--- src/rtl/square_pkg.sv ---
// Shared definitions for the square sprite controllers: FSM states, register
// indices, default screen geometry and the origin clamp used on writes.
package square_pkg;

  typedef enum logic [1:0] {
    IDLE = 2'd0,
    RUN  = 2'd1,
    STEP = 2'd2
  } state_t;

  localparam logic [2:0] REG_CTRL = 3'd0;
  localparam logic [2:0] REG_X0   = 3'd1;
  localparam logic [2:0] REG_Y0   = 3'd2;
  localparam logic [2:0] REG_DX   = 3'd3;
  localparam logic [2:0] REG_DY   = 3'd4;
  localparam logic [2:0] REG_DIV  = 3'd5;
  localparam logic [2:0] REG_BCNT = 3'd6;

  localparam int H_MAX_DEF = 640;
  localparam int V_MAX_DEF = 480;
  localparam int SIZE_DEF  = 16;
  localparam int VW_DEF    = 4;
  localparam int COORD_W   = 11;

  // Software writes a signed 32-bit origin; keep it fully on screen.
  function automatic logic [COORD_W-1:0] clamp_origin(input logic [31:0] data,
                                                      input int lim);
    if ($signed(data) < 0)        return '0;
    else if ($signed(data) > lim) return COORD_W'(lim);
    else                          return data[COORD_W-1:0];
  endfunction

endpackage

--- src/rtl/frame_tick_gen.sv ---
// Frame-start detector shared by sprite controllers: pulses for one cycle
// when the scan steps from x=0 to x=1 on line 0.
module frame_tick_gen
  import square_pkg::*;
(
  input  logic               clk,
  input  logic               reset_n,
  input  logic [COORD_W-1:0] x,
  input  logic [COORD_W-1:0] y,
  output logic               frame_tick
);

  logic [COORD_W-1:0] x_d1;

  // Previous scan column, used to see the 0 -> 1 step.
  // NOTE: sequential state is assigned with <= so every flop samples pre-edge values.
  always_ff @(posedge clk) begin
    if (!reset_n) x_d1 <= '0;
    else          x_d1 <= x;
  end

  assign frame_tick = (x_d1 == '0) && (x == COORD_W'(1)) && (y == '0);

endmodule

--- src/rtl/square_motion_ctrl.sv ---
// Square sprite motion controller: owns the sprite origin, moves it by a
// signed per-frame velocity, bounces off the screen edges and exposes a small
// register port. The origin only changes on the frame-start tick.
module square_motion_ctrl
  import square_pkg::*;
#(
  parameter int H_MAX = H_MAX_DEF,
  parameter int V_MAX = V_MAX_DEF,
  parameter int SIZE  = SIZE_DEF,
  parameter int VW    = VW_DEF
) (
  input  logic               clk,
  input  logic               reset_n,
  input  logic [COORD_W-1:0] x,
  input  logic [COORD_W-1:0] y,
  input  logic               wr_en,
  input  logic [2:0]         wr_addr,
  input  logic [31:0]        wr_data,
  input  logic [2:0]         rd_addr,
  output logic [31:0]        rd_data,
  output logic [COORD_W-1:0] x0,
  output logic [COORD_W-1:0] y0,
  output logic               frame_tick,
  output logic               hit
);

  localparam int X_MAX = H_MAX - SIZE;
  localparam int Y_MAX = V_MAX - SIZE;
  localparam logic signed [COORD_W:0] X_LIM = (COORD_W+1)'(X_MAX);
  localparam logic signed [COORD_W:0] Y_LIM = (COORD_W+1)'(Y_MAX);

  state_t                    state, state_nxt;
  logic                      run;
  logic signed [VW-1:0]      dx, dy;
  logic [7:0]                div, fcnt;
  logic [COORD_W-1:0]        pend_x, pend_y;
  logic                      pend_x_vld, pend_y_vld, pend_vld;
  logic [15:0]               bounce_cnt;
  logic                      step_req, move_en, fcnt_adv;
  logic signed [COORD_W:0]   nx, ny;
  logic [COORD_W-1:0]        mx, my;
  logic                      bx, by;

  // The most negative velocity has no positive twin; reflect it to the largest positive one.
  function automatic logic signed [VW-1:0] sat_neg(input logic signed [VW-1:0] v);
    if (v == {1'b1, {(VW-1){1'b0}}}) return {1'b0, {(VW-1){1'b1}}};
    return -v;
  endfunction

  frame_tick_gen u_tick (
    .clk        (clk),
    .reset_n    (reset_n),
    .x          (x),
    .y          (y),
    .frame_tick (frame_tick)
  );

  assign pend_vld = pend_x_vld | pend_y_vld;
  assign step_req = wr_en && (wr_addr == REG_CTRL) && wr_data[1];

  // FSM state register.
  always_ff @(posedge clk) begin
    if (!reset_n) state <= IDLE;
    else          state <= state_nxt;
  end

  // FSM next state: stopping and single steps resolve on the frame tick.
  // NOTE: every always_comb output gets a default first so no latch is inferred.
  always_comb begin
    state_nxt = state;
    case (state)
      IDLE: begin
        if (run)           state_nxt = RUN;
        else if (step_req) state_nxt = STEP;
      end
      RUN:     if (frame_tick && !run)      state_nxt = IDLE;
      STEP:    if (frame_tick && !pend_vld) state_nxt = IDLE;
      default: state_nxt = IDLE;
    endcase
  end

  // FSM outputs: a pending origin load consumes the tick, so no move and no count.
  always_comb begin
    fcnt_adv = 1'b0;
    move_en  = 1'b0;
    case (state)
      RUN: begin
        fcnt_adv = frame_tick && run && !pend_vld;
        move_en  = fcnt_adv && (fcnt == div);
      end
      STEP:    move_en = frame_tick && !pend_vld;
      default: ;
    endcase
  end

  // Frame divider: counts ticks in RUN, restarts whenever RUN is re-entered.
  always_ff @(posedge clk) begin
    if (!reset_n)           fcnt <= '0;
    else if (state != RUN)  fcnt <= '0;
    else if (fcnt_adv)      fcnt <= (fcnt == div) ? 8'd0 : fcnt + 8'd1;
  end

  // Axis datapaths: candidate origin in one extra signed bit, clipped to the edges.
  always_comb begin
    nx = $signed({1'b0, x0}) + $signed({{(COORD_W+1-VW){dx[VW-1]}}, dx});
    ny = $signed({1'b0, y0}) + $signed({{(COORD_W+1-VW){dy[VW-1]}}, dy});
    mx = nx[COORD_W-1:0];
    my = ny[COORD_W-1:0];
    bx = 1'b0;
    by = 1'b0;
    if (nx < 0) begin
      mx = '0;
      bx = 1'b1;
    end else if (nx > X_LIM) begin
      mx = X_LIM[COORD_W-1:0];
      bx = 1'b1;
    end
    if (ny < 0) begin
      my = '0;
      by = 1'b1;
    end else if (ny > Y_LIM) begin
      my = Y_LIM[COORD_W-1:0];
      by = 1'b1;
    end
  end

  // Origin, velocity and register file updates.
  always_ff @(posedge clk) begin
    if (!reset_n) begin
      x0         <= '0;
      y0         <= '0;
      dx         <= VW'(1);
      dy         <= VW'(1);
      div        <= '0;
      run        <= 1'b0;
      pend_x     <= '0;
      pend_y     <= '0;
      pend_x_vld <= 1'b0;
      pend_y_vld <= 1'b0;
      hit        <= 1'b0;
      bounce_cnt <= '0;
    end else begin
      hit <= 1'b0;
      if (frame_tick) begin
        if (pend_vld) begin
          if (pend_x_vld) x0 <= pend_x;
          if (pend_y_vld) y0 <= pend_y;
          pend_x_vld <= 1'b0;
          pend_y_vld <= 1'b0;
        end else if (move_en) begin
          x0 <= mx;
          y0 <= my;
          if (bx) dx <= sat_neg(dx);
          if (by) dy <= sat_neg(dy);
          if (bx || by) begin
            hit <= 1'b1;
            if (bounce_cnt != 16'hFFFF) bounce_cnt <= bounce_cnt + 16'd1;
          end
        end
      end
      // NOTE: register writes come last so they override the tick updates above
      // (a tick-cycle write stays pending; a software velocity beats a bounce flip).
      if (wr_en) begin
        case (wr_addr)
          REG_CTRL: run <= wr_data[0];
          REG_X0: begin
            pend_x     <= clamp_origin(wr_data, X_MAX);
            pend_x_vld <= 1'b1;
          end
          REG_Y0: begin
            pend_y     <= clamp_origin(wr_data, Y_MAX);
            pend_y_vld <= 1'b1;
          end
          REG_DX:  dx  <= wr_data[VW-1:0];
          REG_DY:  dy  <= wr_data[VW-1:0];
          REG_DIV: div <= wr_data[7:0];
          default: ;
        endcase
      end
    end
  end

  // Combinational register read.
  always_comb begin
    rd_data = '0;
    case (rd_addr)
      REG_CTRL: rd_data = {29'd0, state, run};
      REG_X0:   rd_data = {{(32-COORD_W){1'b0}}, x0};
      REG_Y0:   rd_data = {{(32-COORD_W){1'b0}}, y0};
      REG_BCNT: rd_data = {16'd0, bounce_cnt};
      default:  rd_data = '0;
    endcase
  end

endmodule
--- config.mk ---
export PLATFORM = asap7
export DESIGN_NAME = square_motion_ctrl
export DESIGN_NICKNAME = d
export VERILOG_FILES = /design/src/rtl/square_pkg.sv /design/src/rtl/frame_tick_gen.sv /design/src/rtl/square_motion_ctrl.sv
export SDC_FILE = /design/constraint.sdc
export NUM_CORES = 1
export LEC_CHECK = 0
export BUFFER_PORTS_ARGS = -buffer_cell BUFx3_ASAP7_75t_R
export CORE_ASPECT_RATIO = 0.75
export CORE_UTILIZATION = 45
export CORNER = BC
export DETAILED_ROUTE_END_ITERATION = 16
export PLACE_DENSITY = 0.72
export SLEW_MARGIN = 40
export SYNTH_ARGS = -nofsm -noshare
export SYNTH_HDL_FRONTEND = slang
export SYNTH_SLANG_ARGS = --single-unit
--- constraint.sdc ---
# times in ps, capacitances in fF
create_clock -name clk -period 725 [get_ports clk]
set_clock_uncertainty 15 [all_clocks]
set_input_delay 145 -clock clk [delete_from_list [all_inputs] [get_ports clk]]
set_output_delay 145 -clock clk [all_outputs]
set_load 0.5 [all_outputs]
After elaboration in Yosys (flattened, before gate mapping)

Index checks and enable logic that the tools add are counted.

Reduce and logical (&&, ||, !) cells: 28
Muxes and demuxes: 64
Eq/ne operators: 21
$add $sub $neg: 6
Magnitude comparators: 7
Bitwise gates (word level): 5

Operators by type and width:

| operator                                                                           | number |
|---|---|
| 11-bit 2-to-1 mux                                                                  | 14 |
| 4-bit 2-to-1 mux                                                                   | 16 |
| 16-bit case mux with 4 select lines                                                | 1 |
| 32-bit by 10-bit greater-than comparator with 1-bit output (second input constant) | 1 |
| 32-bit by 11-bit greater-than comparator with 1-bit output (second input constant) | 1 |
| 32-bit by 1-bit less-than comparator with 1-bit output (second input constant)     | 1 |
| 1-bit 2-to-1 mux                                                                   | 26 |
| 12-bit by 4-bit adder with 12-bit output                                           | 2 |
| 12-bit by 1-bit less-than comparator with 1-bit output (second input constant)     | 2 |
| 11-bit zero test                                                                   | 2 |
| 16-bit by 1-bit adder with 16-bit output (second input constant)                   | 1 |
| 16-bit != test (second input constant)                                             | 1 |
| 12-bit by 10-bit greater-than comparator with 1-bit output (second input constant) | 1 |
| 12-bit by 11-bit greater-than comparator with 1-bit output (second input constant) | 1 |
| 11-bit by 1-bit equality test with 1-bit output (second input constant)            | 1 |
| 3-bit by 2-bit equality test with 1-bit output (second input constant)             | 3 |
| 3-bit equality test (second input constant)                                        | 3 |
| 1-bit logical AND                                                                  | 9 |
| 3-bit AND reduction                                                                | 3 |
| 8-bit by 1-bit adder with 8-bit output (second input constant)                     | 1 |
| 4-bit equality test (second input constant)                                        | 2 |
| 8-bit equality test                                                                | 1 |
| 2-bit 2-to-1 mux                                                                   | 4 |
| 8-bit 2-to-1 mux                                                                   | 1 |
| other kinds (20)                                                                   | 33 |

Logic and storage cells: 146
Register bits after elaboration: 101
Output and inout port bits: 56

Logic depth before layout (Yosys ltp)

Gate-level depths: netlist of run 1.

Depth after elaboration: 18
Gate-level depth with buffers: 14

Modules after synthesis

From an unflattened synthesis of run 1, not the netlist that was laid out.

Cells, all modules: 759
Area total of the unflattened synthesis: 94.303 um^2

Modules (own cells, without submodules):

| module             | instances | area an instance (um^2) | cells an instance |
|---|---|---|---|
| square_motion_ctrl | 1         | 88.661                  | 720 |
| frame_tick_gen     | 1         | 5.642                   | 39 |

Worst setup path before layout of run 1

OpenSTA, ideal clock, no wires.

Kind: input to output
Start point: in x[8]
End point: out frame_tick
Stages: 5
Required time: 565.0 ps
Arrival: 265.5 ps
Path slack: 299.5 ps
Path through: OR4x1 -> OR5x1 -> OR4x1 -> BUFx2 -> INVx1

Cells in the longest elaborated chain, start to end: 3

RTL lines:

| element                                         | RTL line                 | RTL |
|---|---|---|
| from (decl)                                     | square_motion_ctrl.sv:14 | `input logic [COORD_W-1:0] x,` |
| 11-bit by 1-bit equality test with 1-bit output | frame_tick_gen.sv:22     | `assign frame_tick = (x_d1 == '0) && (x == COORD_W'(1)) && (y == '0);` |
| 1-bit logical AND (2 in a row)                  | frame_tick_gen.sv:22     |  |
| to (decl)                                       | square_motion_ctrl.sv:23 | `output logic frame_tick,` |

No other way between the ends.

Worst setup path in the final report of run 1

Ends and elaborated chain as after synthesis.

==> flow_summary.ini, run 1 <==
[status]
outcome = complete, no violations

[min_path]
hold_depth = 1
holdPathEnd = state[0]$_SDFFE_PN0P_
worst_hold_path_type = reg2reg
min_from = state[1]$_SDFFE_PN0P_

[place]
placed_cells = 910
place_hpwl_mm = 1.59
place_ws_ps = 259
io_buffers = 102
gp_congestion = 0.577

[yosys]
synth.lib_cells_used.distinct = 38
avgSynthCellArea_sq_um = 0.121
yosys_warnings = 1
synth.cell_area_sq_um = 93.5
synth_area_leaders = DFFHQNx1 (30%), NAND2x1 (6.6%), XNOR2x2 (5.5%)
synth_top_area_share_pct = 30.3
synth_largest_area_cell = DFFHQNx1
ys_ff_latch = 97
yosysSeqAreaShare_pct = 30.3
synth_cells = 770

[power]
cell_internal_pwr_uw = 288
seq_power_share_pct = 51.0
combPwrFrac_pct = 12.4
clkPwrFrac_pct = 36.6
p_switching_uw = 118
switching_share_pct = 29.0
p_leak_uw = 0.0687
vdd_drop_max_mv = 1.70
power_per_cell_area_nw_per_um2 = 3920

[setup_path]
critPathMaxStageDelay_ps = 46
crit_buf_inv = 3
start_kind = primary input
required_ps = 565
r2r_start = dy[0]$_SDFF_PN1_
cp_top_family = simple AND/OR/NAND/NOR gates
reg2reg_depth = 12
r2r_end = bounce_cnt[13]$_SDFFE_PN0P_
crit_fanout = 8
r2r_slack_ps = 324
crit_chain = BUFx3 -> OR4x1 -> OR5x1 -> OR4x1 -> INVx1 -> BUFx3
end_kind = output port
crit_type = in2out
cpMaxStageDelayCell = OR4x1
arrival_ps = 306

[routing]
wire_per_inst_um = 2.25
vias_per_cell = 7.74
dr.pass1.iters = 4
drc_errors = 0
wl_m2_um = 900
ant_nets = 0
vias = 7166
route.m3.wl_um = 871
initialDrtViolationCount = 183
routed_wl_mm = 2.09
wl_m4_um = 275

[timing]
fin_ws_ps = 259
period_share_pct = 64.3
rsz0062_at_grt = no
setup_viol = 0
min_period_ps = 466
worstMarginPinSlew_ps = 157
setup_tns_ps = 0
final_hold_viol_count = 0
fmax_mhz = 2140
slew_violations = 0
max_slew_margin_pct = 51.0
holdWs_ps = 28.3

[run]
maxCapViolCount = 0

[layout]
final_common_cell = BUFx3
seqCellArea_sq_um = 28.3
stdcell_count = 926
drive_gt1_share_pct = 35.9
nets = 896
syn_to_final_growth_pct = 10.9
antenna_cells = 0
final_cell_mix = BUFx3 (102), DFFHQNx1 (97), INVx1 (70), NAND2x1 (70), AO21x1 (54)
multi_input_comb_area_sq_um = 57.0
final_core_util_pct = 51.5
fill_cells = 1036

[global_routing]
grt_overflow_total = 0
grt_pass1_wl_mm = 3.21
grt_usage_pct = 9.23
grt_pass1_vias = 6229
grt_max_degree = 78

[clocking]
clock-sinks = 97
cts_tree = built
cts_hold_buf = 0
cts-buffers-inserted = 9
postCtsResizedCells = 0
clk_pin_slew_ps = 28
root_buffer = BUFx4
cts_buffer_depth = 2
insertion_delay_ps = 53
ctsHtreeMaxLevel = 3
postCtsSetupBuffers = 0

[floorplan]
row_count = 45
die_height_um = 14.5
chipWidth_um = 18.6
pin_count = 119
die-area_sq_um = 270
core-area_sq_um = 201
start_util_pct = 46.4
-- metrics by stage --
stage               power [uW]  cell area, sq um
floorplan                  251              94.1
global placement           265               101
detailed placement         265               101
CTS                        405               104
global route               414               104
finish                     406               104
-- layer usage --
metal | up-vias | share of wire [%] | global-route usage, %
M1 | 2776 | - | -
M2 | 3823 | 43 | 24.2
M3 | 512 | 42 | 15.6
M4 | 55 | 13 | 4.11
M5 | 0 | 1.9 | 1.52
M6 | 0 | 0 | 0
M7 | - | 0 | 0
-- cells by family after synthesis --
kind of cell | after synthesis | share of synthesized area, %
simple gates | 292 | 28.9
compound gates | 200 | 24.8
buf+inv | 137 | 8.70
flops | 97 | 30.3
xor+xnor | 36 | 6.18
fa+ha+maj | 7 | 1.14
other cells | 1 | 0.0468
-- power by group through the flow --
stage / Clock [uW] / Sequential (uW) / Combinational (uW)
after floorplan: 0 / 214 / 37.3
after global placement: 0 / 215 / 49.7
after detailed placement: 0 / 215 / 49.9
after CTS: 148 / 207 / 50.0
after global routing: 155 / 207 / 52.5
final: 149 / 207 / 50.3
-- Yosys cell counts (all sizes together) --
master,count
NOR2,33
MAJ,5
OAI21,7
AO221,6
NAND2,70
AND4,11
NOR3,3
AND5,5
OA22,6
AOI22,2
AO32,4
OR3,34
BUF,67
XNOR2,32
OAI22,11
DFFHQN,97
OR2,9
NAND3,5
AOI211,8
AO21,54
INV,70
OR5,7
OR4,23
AO31,1
AOI21,15
OA211,42
FA,2
AND2,50
AO22,13
AO211,1
TIELO,1
AND3,42
XOR2,4
OA31,2
OA21,28
-- how the worst max path moves through the flow --
| stage | startpoint | endpoint | cells after the start |
|---|---|---|---|
| 2_1_floorplan | x[8] | frame_tick | 5 |
| 3_3_place_gp | x[8] | frame_tick | 6 |
| 3_5_place_dp | x[8] | frame_tick | 6 |
| 4_1_cts | x[8] | frame_tick | 6 |
| 5_1_grt | x[8] | frame_tick | 6 |
| 6_report | x[8] | frame_tick | 6 |
-- state kept, by name, summed over array words and instances, names as in the netlist, 8 cells and up --
register     cells
div              8
pend_x          10
fcnt             8
bounce_cnt      16
x0              11
u_tick.x_d1     11
y0              10
pend_y           9
-- area by class of cell --
class | count | share of cell area, %
tap | 90 | 2.53
sequential | 97 | 27.3
clock inverter | 6 | 1.62
inverter | 70 | 2.95
tie | 16 | 0.675
timing repair buffer | 102 | 8.61
clock buffer | 10 | 1.31
multi-input combinational | 535 | 55.0
No activity file was read; power rests on OpenSTA's default activity.
==> inputs of run 2 (changes only) <==
==> constraint.sdc (replaced) <==
# times in ps, capacitances in fF
create_clock -name clk -period 435 [get_ports clk]
set_clock_uncertainty 15 [all_clocks]
set_input_delay 87 -clock clk [delete_from_list [all_inputs] [get_ports clk]]
set_output_delay 87 -clock clk [all_outputs]
set_load 0.5 [all_outputs]
==> flow_summary.ini, run 2 (synthesis results as in run 1) <==
[layout]
multi_input_comb_area_sq_um = 57.0
antenna_cells = 0
largest_register_ffs = 16
drive_gt1_share_pct = 36.3
seqCellArea_sq_um = 28.3
largestRegisters = bounce_cnt: 16 flops, u_tick.x_d1: 11 flops, x0: 11 flops
final_cell_mix = BUFx3 (107), DFFHQNx1 (97), INVx1 (70), NAND2x1 (70), AO21x1 (54)
final_common_cell = BUFx3
nets = 902
stdcell_count = 932
fill_cells = 1034
largest_register = bounce_cnt
final_core_util_pct = 51.3
syn_to_final_growth_pct = 10.6

[routing]
vias_per_cell = 7.70
dr.pass1.iters = 4
wire_per_inst_um = 2.19
vias = 7175
ant_nets = 0
routed_wl_mm = 2.04
drc_errors = 0
initialDrtViolationCount = 180

[clocking]
clock-sinks = 97
postCtsResizedCells = 0
cts_hold_buf = 0
insertion_delay_ps = 53
root_buffer = BUFx4
cts_buffer_depth = 2
clk_pin_slew_ps = 26
cts-buffers-inserted = 9
cts_tree = built
postCtsSetupBuffers = 0
ctsHtreeMaxLevel = 3

[setup_path]
crit_type = reg2reg
end_kind = register
crit_buf_inv = 1
cpMaxStageDelayCell = DFFHQNx1
cp_top_family = compound AO/OA/AOI/OAI gates
start_kind = register
crit_chain = OR2x2 -> FAx1 -> INVx1 -> MAJx2 -> MAJx2 -> XNOR2x2 -> OA211x2 -> OA31x2 -> AO21x1 -> OA31x2 -> AND5x1 -> AO21x1
crit_fanout = 18
arrival_ps = 416
critPathMaxStageDelay_ps = 54
required_ps = 465

[global_routing]
grt_overflow_total = 0
grt_max_degree = 78
grt_pass1_vias = 6232
grt_pass1_wl_mm = 3.16
grt_usage_pct = 9.09

[place]
place_hpwl_mm = 1.58
io_buffers = 102
gp_congestion = 0.590
placed_cells = 916

[power]
clkPwrFrac_pct = 32.7
p_switching_uw = 188
vdd_drop_max_mv = 2.81
seq_power_share_pct = 53.9
combPwrFrac_pct = 13.4
switching_share_pct = 29.5
cell_internal_pwr_uw = 449
power_per_cell_area_nw_per_um2 = 6160
p_leak_uw = 0.0692

[floorplan]
chipWidth_um = 18.6
core-area_sq_um = 201
pin_count = 119
row_count = 45
die-area_sq_um = 270
start_util_pct = 46.4
die_height_um = 14.5

[timing]
slew_violations = 0
min_period_ps = 386
worstMarginPinSlew_ps = 155
max_slew_margin_pct = 51.5
setup_tns_ps = 0
period_share_pct = 88.7
final_hold_viol_count = 0
rsz0062_at_grt = no
fmax_mhz = 2590
setup_viol = 0
holdWs_ps = 29.1

[run]
maxCapViolCount = 0

[min_path]
worst_hold_path_type = in2reg

[status]
outcome = complete, no violations
[run 2: through the flow]
| stage | power, uW | cell area, sq um | worst slack [ps] |
|---|---|---|---|
| floorplan | 418 | 94.1 | 70.0 |
| global placement | 442 | 101 | 48.7 |
| detailed placement | 442 | 101 | 47.3 |
| CTS | 638 | 103 | 51.2 |
| global route | 651 | 103 | 38.8 |
| finish | 637 | 103 | 49.2 |
[run 2: cell type report]
type	instances	share of cell area [%]
Sequential cell	97	27.4
Inverter	70	2.96
Timing Repair Buffer	108	9.20
Clock inverter	7	1.21
Clock buffer	9	0.889
Tie cell	16	0.677
Multi-Input combinational cell	535	55.2
Tap cell	90	2.54
[run 2: layer usage]
| metal | track usage [%] | routed length, um | vias to the layer above |
|---|---|---|---|
| M1 | - | - | 2788 |
| M2 | 24.1 | 887 | 3869 |
| M3 | 15.5 | 868 | 469 |
| M4 | 3.37 | 249 | 49 |
| M5 | 1.67 | 38 | 0 |
| M6 | 0 | 0 | 0 |
| M7 | 0 | 0 | - |
[run 2: final timing paths]
path	depth (start not counted)	startpoint	to	slack, ps
worst max-delay path	12	y0[0]$_SDFFE_PN0P_	bounce_cnt[13]$_SDFFE_PN0P_	49
worst min register to register	1	state[1]$_SDFFE_PN0P_	state[0]$_SDFFE_PN0P_	32
worst max register to register	12	y0[0]$_SDFFE_PN0P_	bounce_cnt[13]$_SDFFE_PN0P_	49
worst min-delay path	2	x[2]	u_tick.x_d1[2]$_SDFF_PN0_	29
[run 2: worst register-to-register path, stage delays in order, from the launching register on]
cell	delay, ps
DFFHQNx1	54
OR2x2	26
FAx1	22
INVx1	12
MAJx2	26
MAJx2	24
XNOR2x2	24
OA211x2	21
OA31x2	23
AO21x1	32
OA31x2	51
AND5x1	37
AO21x1	13
[run 2: power groups by stage]
| stage | combinational [uW] | sequential (uW) | clock [uW] |
|---|---|---|---|
| after floorplan | 62.1 | 356 | 0 |
| after global placement | 84.5 | 357 | 0 |
| after detailed placement | 84.8 | 357 | 0 |
| after CTS | 85.0 | 343 | 209 |
| after global routing | 88.8 | 344 | 218 |
| final | 85.1 | 343 | 208 |
==> inputs of run 3 (changes only) <==
--- a/config.mk
+++ b/config.mk
@@ -10,7 +10,8 @@
 export CORE_UTILIZATION = 45
 export CORNER = BC
 export DETAILED_ROUTE_END_ITERATION = 16
-export PLACE_DENSITY = 0.72
+export GPL_ROUTABILITY_DRIVEN = 0
+export PLACE_DENSITY = 0.75
 export SLEW_MARGIN = 40
 export SYNTH_ARGS = -nofsm -noshare
 export SYNTH_HDL_FRONTEND = slang
==> constraint.sdc (replaced) <==
# times in ps, capacitances in fF
create_clock -name clk -period 340 [get_ports clk]
set_clock_uncertainty 15 [all_clocks]
set_input_delay 68 -clock clk [delete_from_list [all_inputs] [get_ports clk]]
set_output_delay 68 -clock clk [all_outputs]
set_load 0.5 [all_outputs]
==> flow_summary.ini, run 3 (synthesis results as in run 1) <==
[floorplan]
row_count = 45
die-area_sq_um = 270
start_util_pct = 46.4
pin_count = 119
core-area_sq_um = 201
die_height_um = 14.5
chipWidth_um = 18.6

[layout]
largest_register_ffs = 16
largest_register = bounce_cnt
nets = 950
fill_cells = 1054
final_common_cell = BUFx3
drive_gt1_share_pct = 40.2
antenna_cells = 0
final_cell_mix = BUFx3 (150), DFFHQNx1 (97), INVx1 (70), NAND2x1 (70), AO21x1 (51)
final_core_util_pct = 53.7
largestRegisters = bounce_cnt: 16 flops, u_tick.x_d1: 11 flops, x0: 11 flops
syn_to_final_growth_pct = 15.7
fin_area_sq_um = 108

[power]
cell_internal_pwr_uw = 594
seq_power_share_pct = 53.5
vdd_drop_max_mv = 3.84
power_per_cell_area_nw_per_um2 = 7570
p_switching_uw = 225
combPwrFrac_pct = 13.7
clkPwrFrac_pct = 32.8
p_leak_uw = 0.0766
switching_share_pct = 27.5

[routing]
wl_m4_um = 286
drc_errors = 0
route.m3.wl_um = 901
initialDrtViolationCount = 154
wire_per_inst_um = 2.15
vias_per_cell = 7.49
ant_nets = 0
wl_m2_um = 888
vias = 7337
dr.pass1.iters = 4
routed_wl_mm = 2.10

[setup_path]
crit_fanout = 6
critPathMaxStageDelay_ps = 40
crit_chain = OR2x2 -> FAx1 -> INVx1 -> MAJx2 -> MAJx2 -> OR4x1 -> NAND3x1 -> AND4x1 -> AOI21x1 -> OA31x2 -> BUFx6f -> XNOR2x2 -> AND2x2
end_kind = register
crit_type = reg2reg
cpMaxStageDelayCell = DFFHQNx1
required_ps = 367
arrival_ps = 363
crit_top_cell = MAJx2
r2r_slack_ps = 3
start_kind = register

[global_routing]
grt_pass1_vias = 6501
grt_max_degree = 53
grt_usage_pct = 9.43
globalRoutem2Util_pct = 24.6
grt_overflow_total = 0
grt_util_m3_pct = 16.3
grt_pass1_wl_mm = 3.28
busiest_layer = M2
m4_usage_pct = 4.01

[clocking]
clk_pin_slew_ps = 24
insertion_delay_ps = 51
cts_tree = built
clock-sinks = 97
ctsHtreeMaxLevel = 3
cts-buffers-inserted = 9
cts_buffer_depth = 2
root_buffer = BUFx4

[min_path]
worst_hold_path_type = in2reg

[timing]
slew_violations = 0
rsz0062_at_grt = yes
max_slew_margin_pct = 69.8
final_hold_viol_count = 0
fmax_mhz = 2970
worstMarginPinSlew_ps = 96.6
min_period_ps = 337
holdWs_ps = 11.6
fin_ws_ps = 3.44
setup_viol = 0
period_share_pct = 99.0

[place]
place_hpwl_mm = 1.68
io_buffers = 102
dpl-instance-area_sq_um = 105
place_ws_ps = -1.76

[status]
outcome = complete, no violations

[run]
maxCapViolCount = 0
run 3: cell count changes in the layout (fill, tap and decap cells not counted), moves of 2 or more:
| cell | before | now |
|---|---|---|
| BUFx3 | 107 | 150 |
| BUFx6f | 1 | 6 |
| AO21x1 | 54 | 51 |
| AO21x2 | 0 | 3 |
| INVx6 | 2 | 0 |
run 3: cell type report:
class,instances,area (sq um),area share [%]
Multi-Input combinational cell,535,57.1,52.8
Sequential cell,97,28.3,26.1
Timing Repair Buffer,156,14.0,12.9
Inverter,70,3.06,2.83
Tap cell,90,2.62,2.43
Clock buffer,11,1.27,1.17
Clock inverter,5,1.17,1.08
Tie cell,16,0.700,0.647
run 3: metal layers:
metal  vias to the layer above  share of wire (%)
M7                           -                  0
M6                           0                  0
M5                           0                1.4
M4                          46                 14
M3                         487                 43
M2                        3920                 42
M1                        2884                  -
run 3: power groups by stage:
stage / Sequential [uW] / Clock (uW) / Combinational, uW
2_1_floorplan: 456 / 0 / 79.8
3_3_place_gp: 456 / 0 / 111
3_5_place_dp: 456 / 0 / 112
4_1_cts: 439 / 271 / 112
5_1_grt: 439 / 281 / 117
6_report: 439 / 268 / 112
run 3: path summary, 6_finish.rpt:
kind                                                   end  cells past startpoint                  start
worst max register to register  bounce_cnt[0]$_SDFFE_PN0P_                     13     x0[0]$_SDFFE_PN0P_
worst max-delay path            bounce_cnt[0]$_SDFFE_PN0P_                     13     x0[0]$_SDFFE_PN0P_
worst min-delay path             u_tick.x_d1[9]$_SDFF_PN0_                      2                   x[9]
worst min register to register       state[0]$_SDFFE_PN0P_                      1  state[1]$_SDFFE_PN0P_
run 3: through the flow:
| stage | total power, uW | instances | TNS, ps |
|---|---|---|---|
| CTS | 822 | 977 | 0 |
| finish | 819 | 980 | 0 |
| global route | 837 | 980 | -9.96 |
| detailed placement | 568 | 961 | -1.76 |
| floorplan | 536 | 785 | -38.3 |
| global placement | 567 | 961 | 0 |
run 3: what timing repair did:
action                     in CTS  in global routing
setup endpoints to repair       1                 10
hold buffers                    0                  0
gates resized for setup         0                  1
pin swaps                       1                  5
setup buffers                   0                  3
run 3: critical path: cells and delay by family, from the launching register on:
| family | cells | cell delay (ps) |
|---|---|---|
| simple gates | 5 | 111 |
| fa+ha+maj | 3 | 73 |
| xor+xnor | 1 | 20 |
| compound gates | 2 | 37 |
| flops | 1 | 40 |
| buf+inv | 2 | 29 |
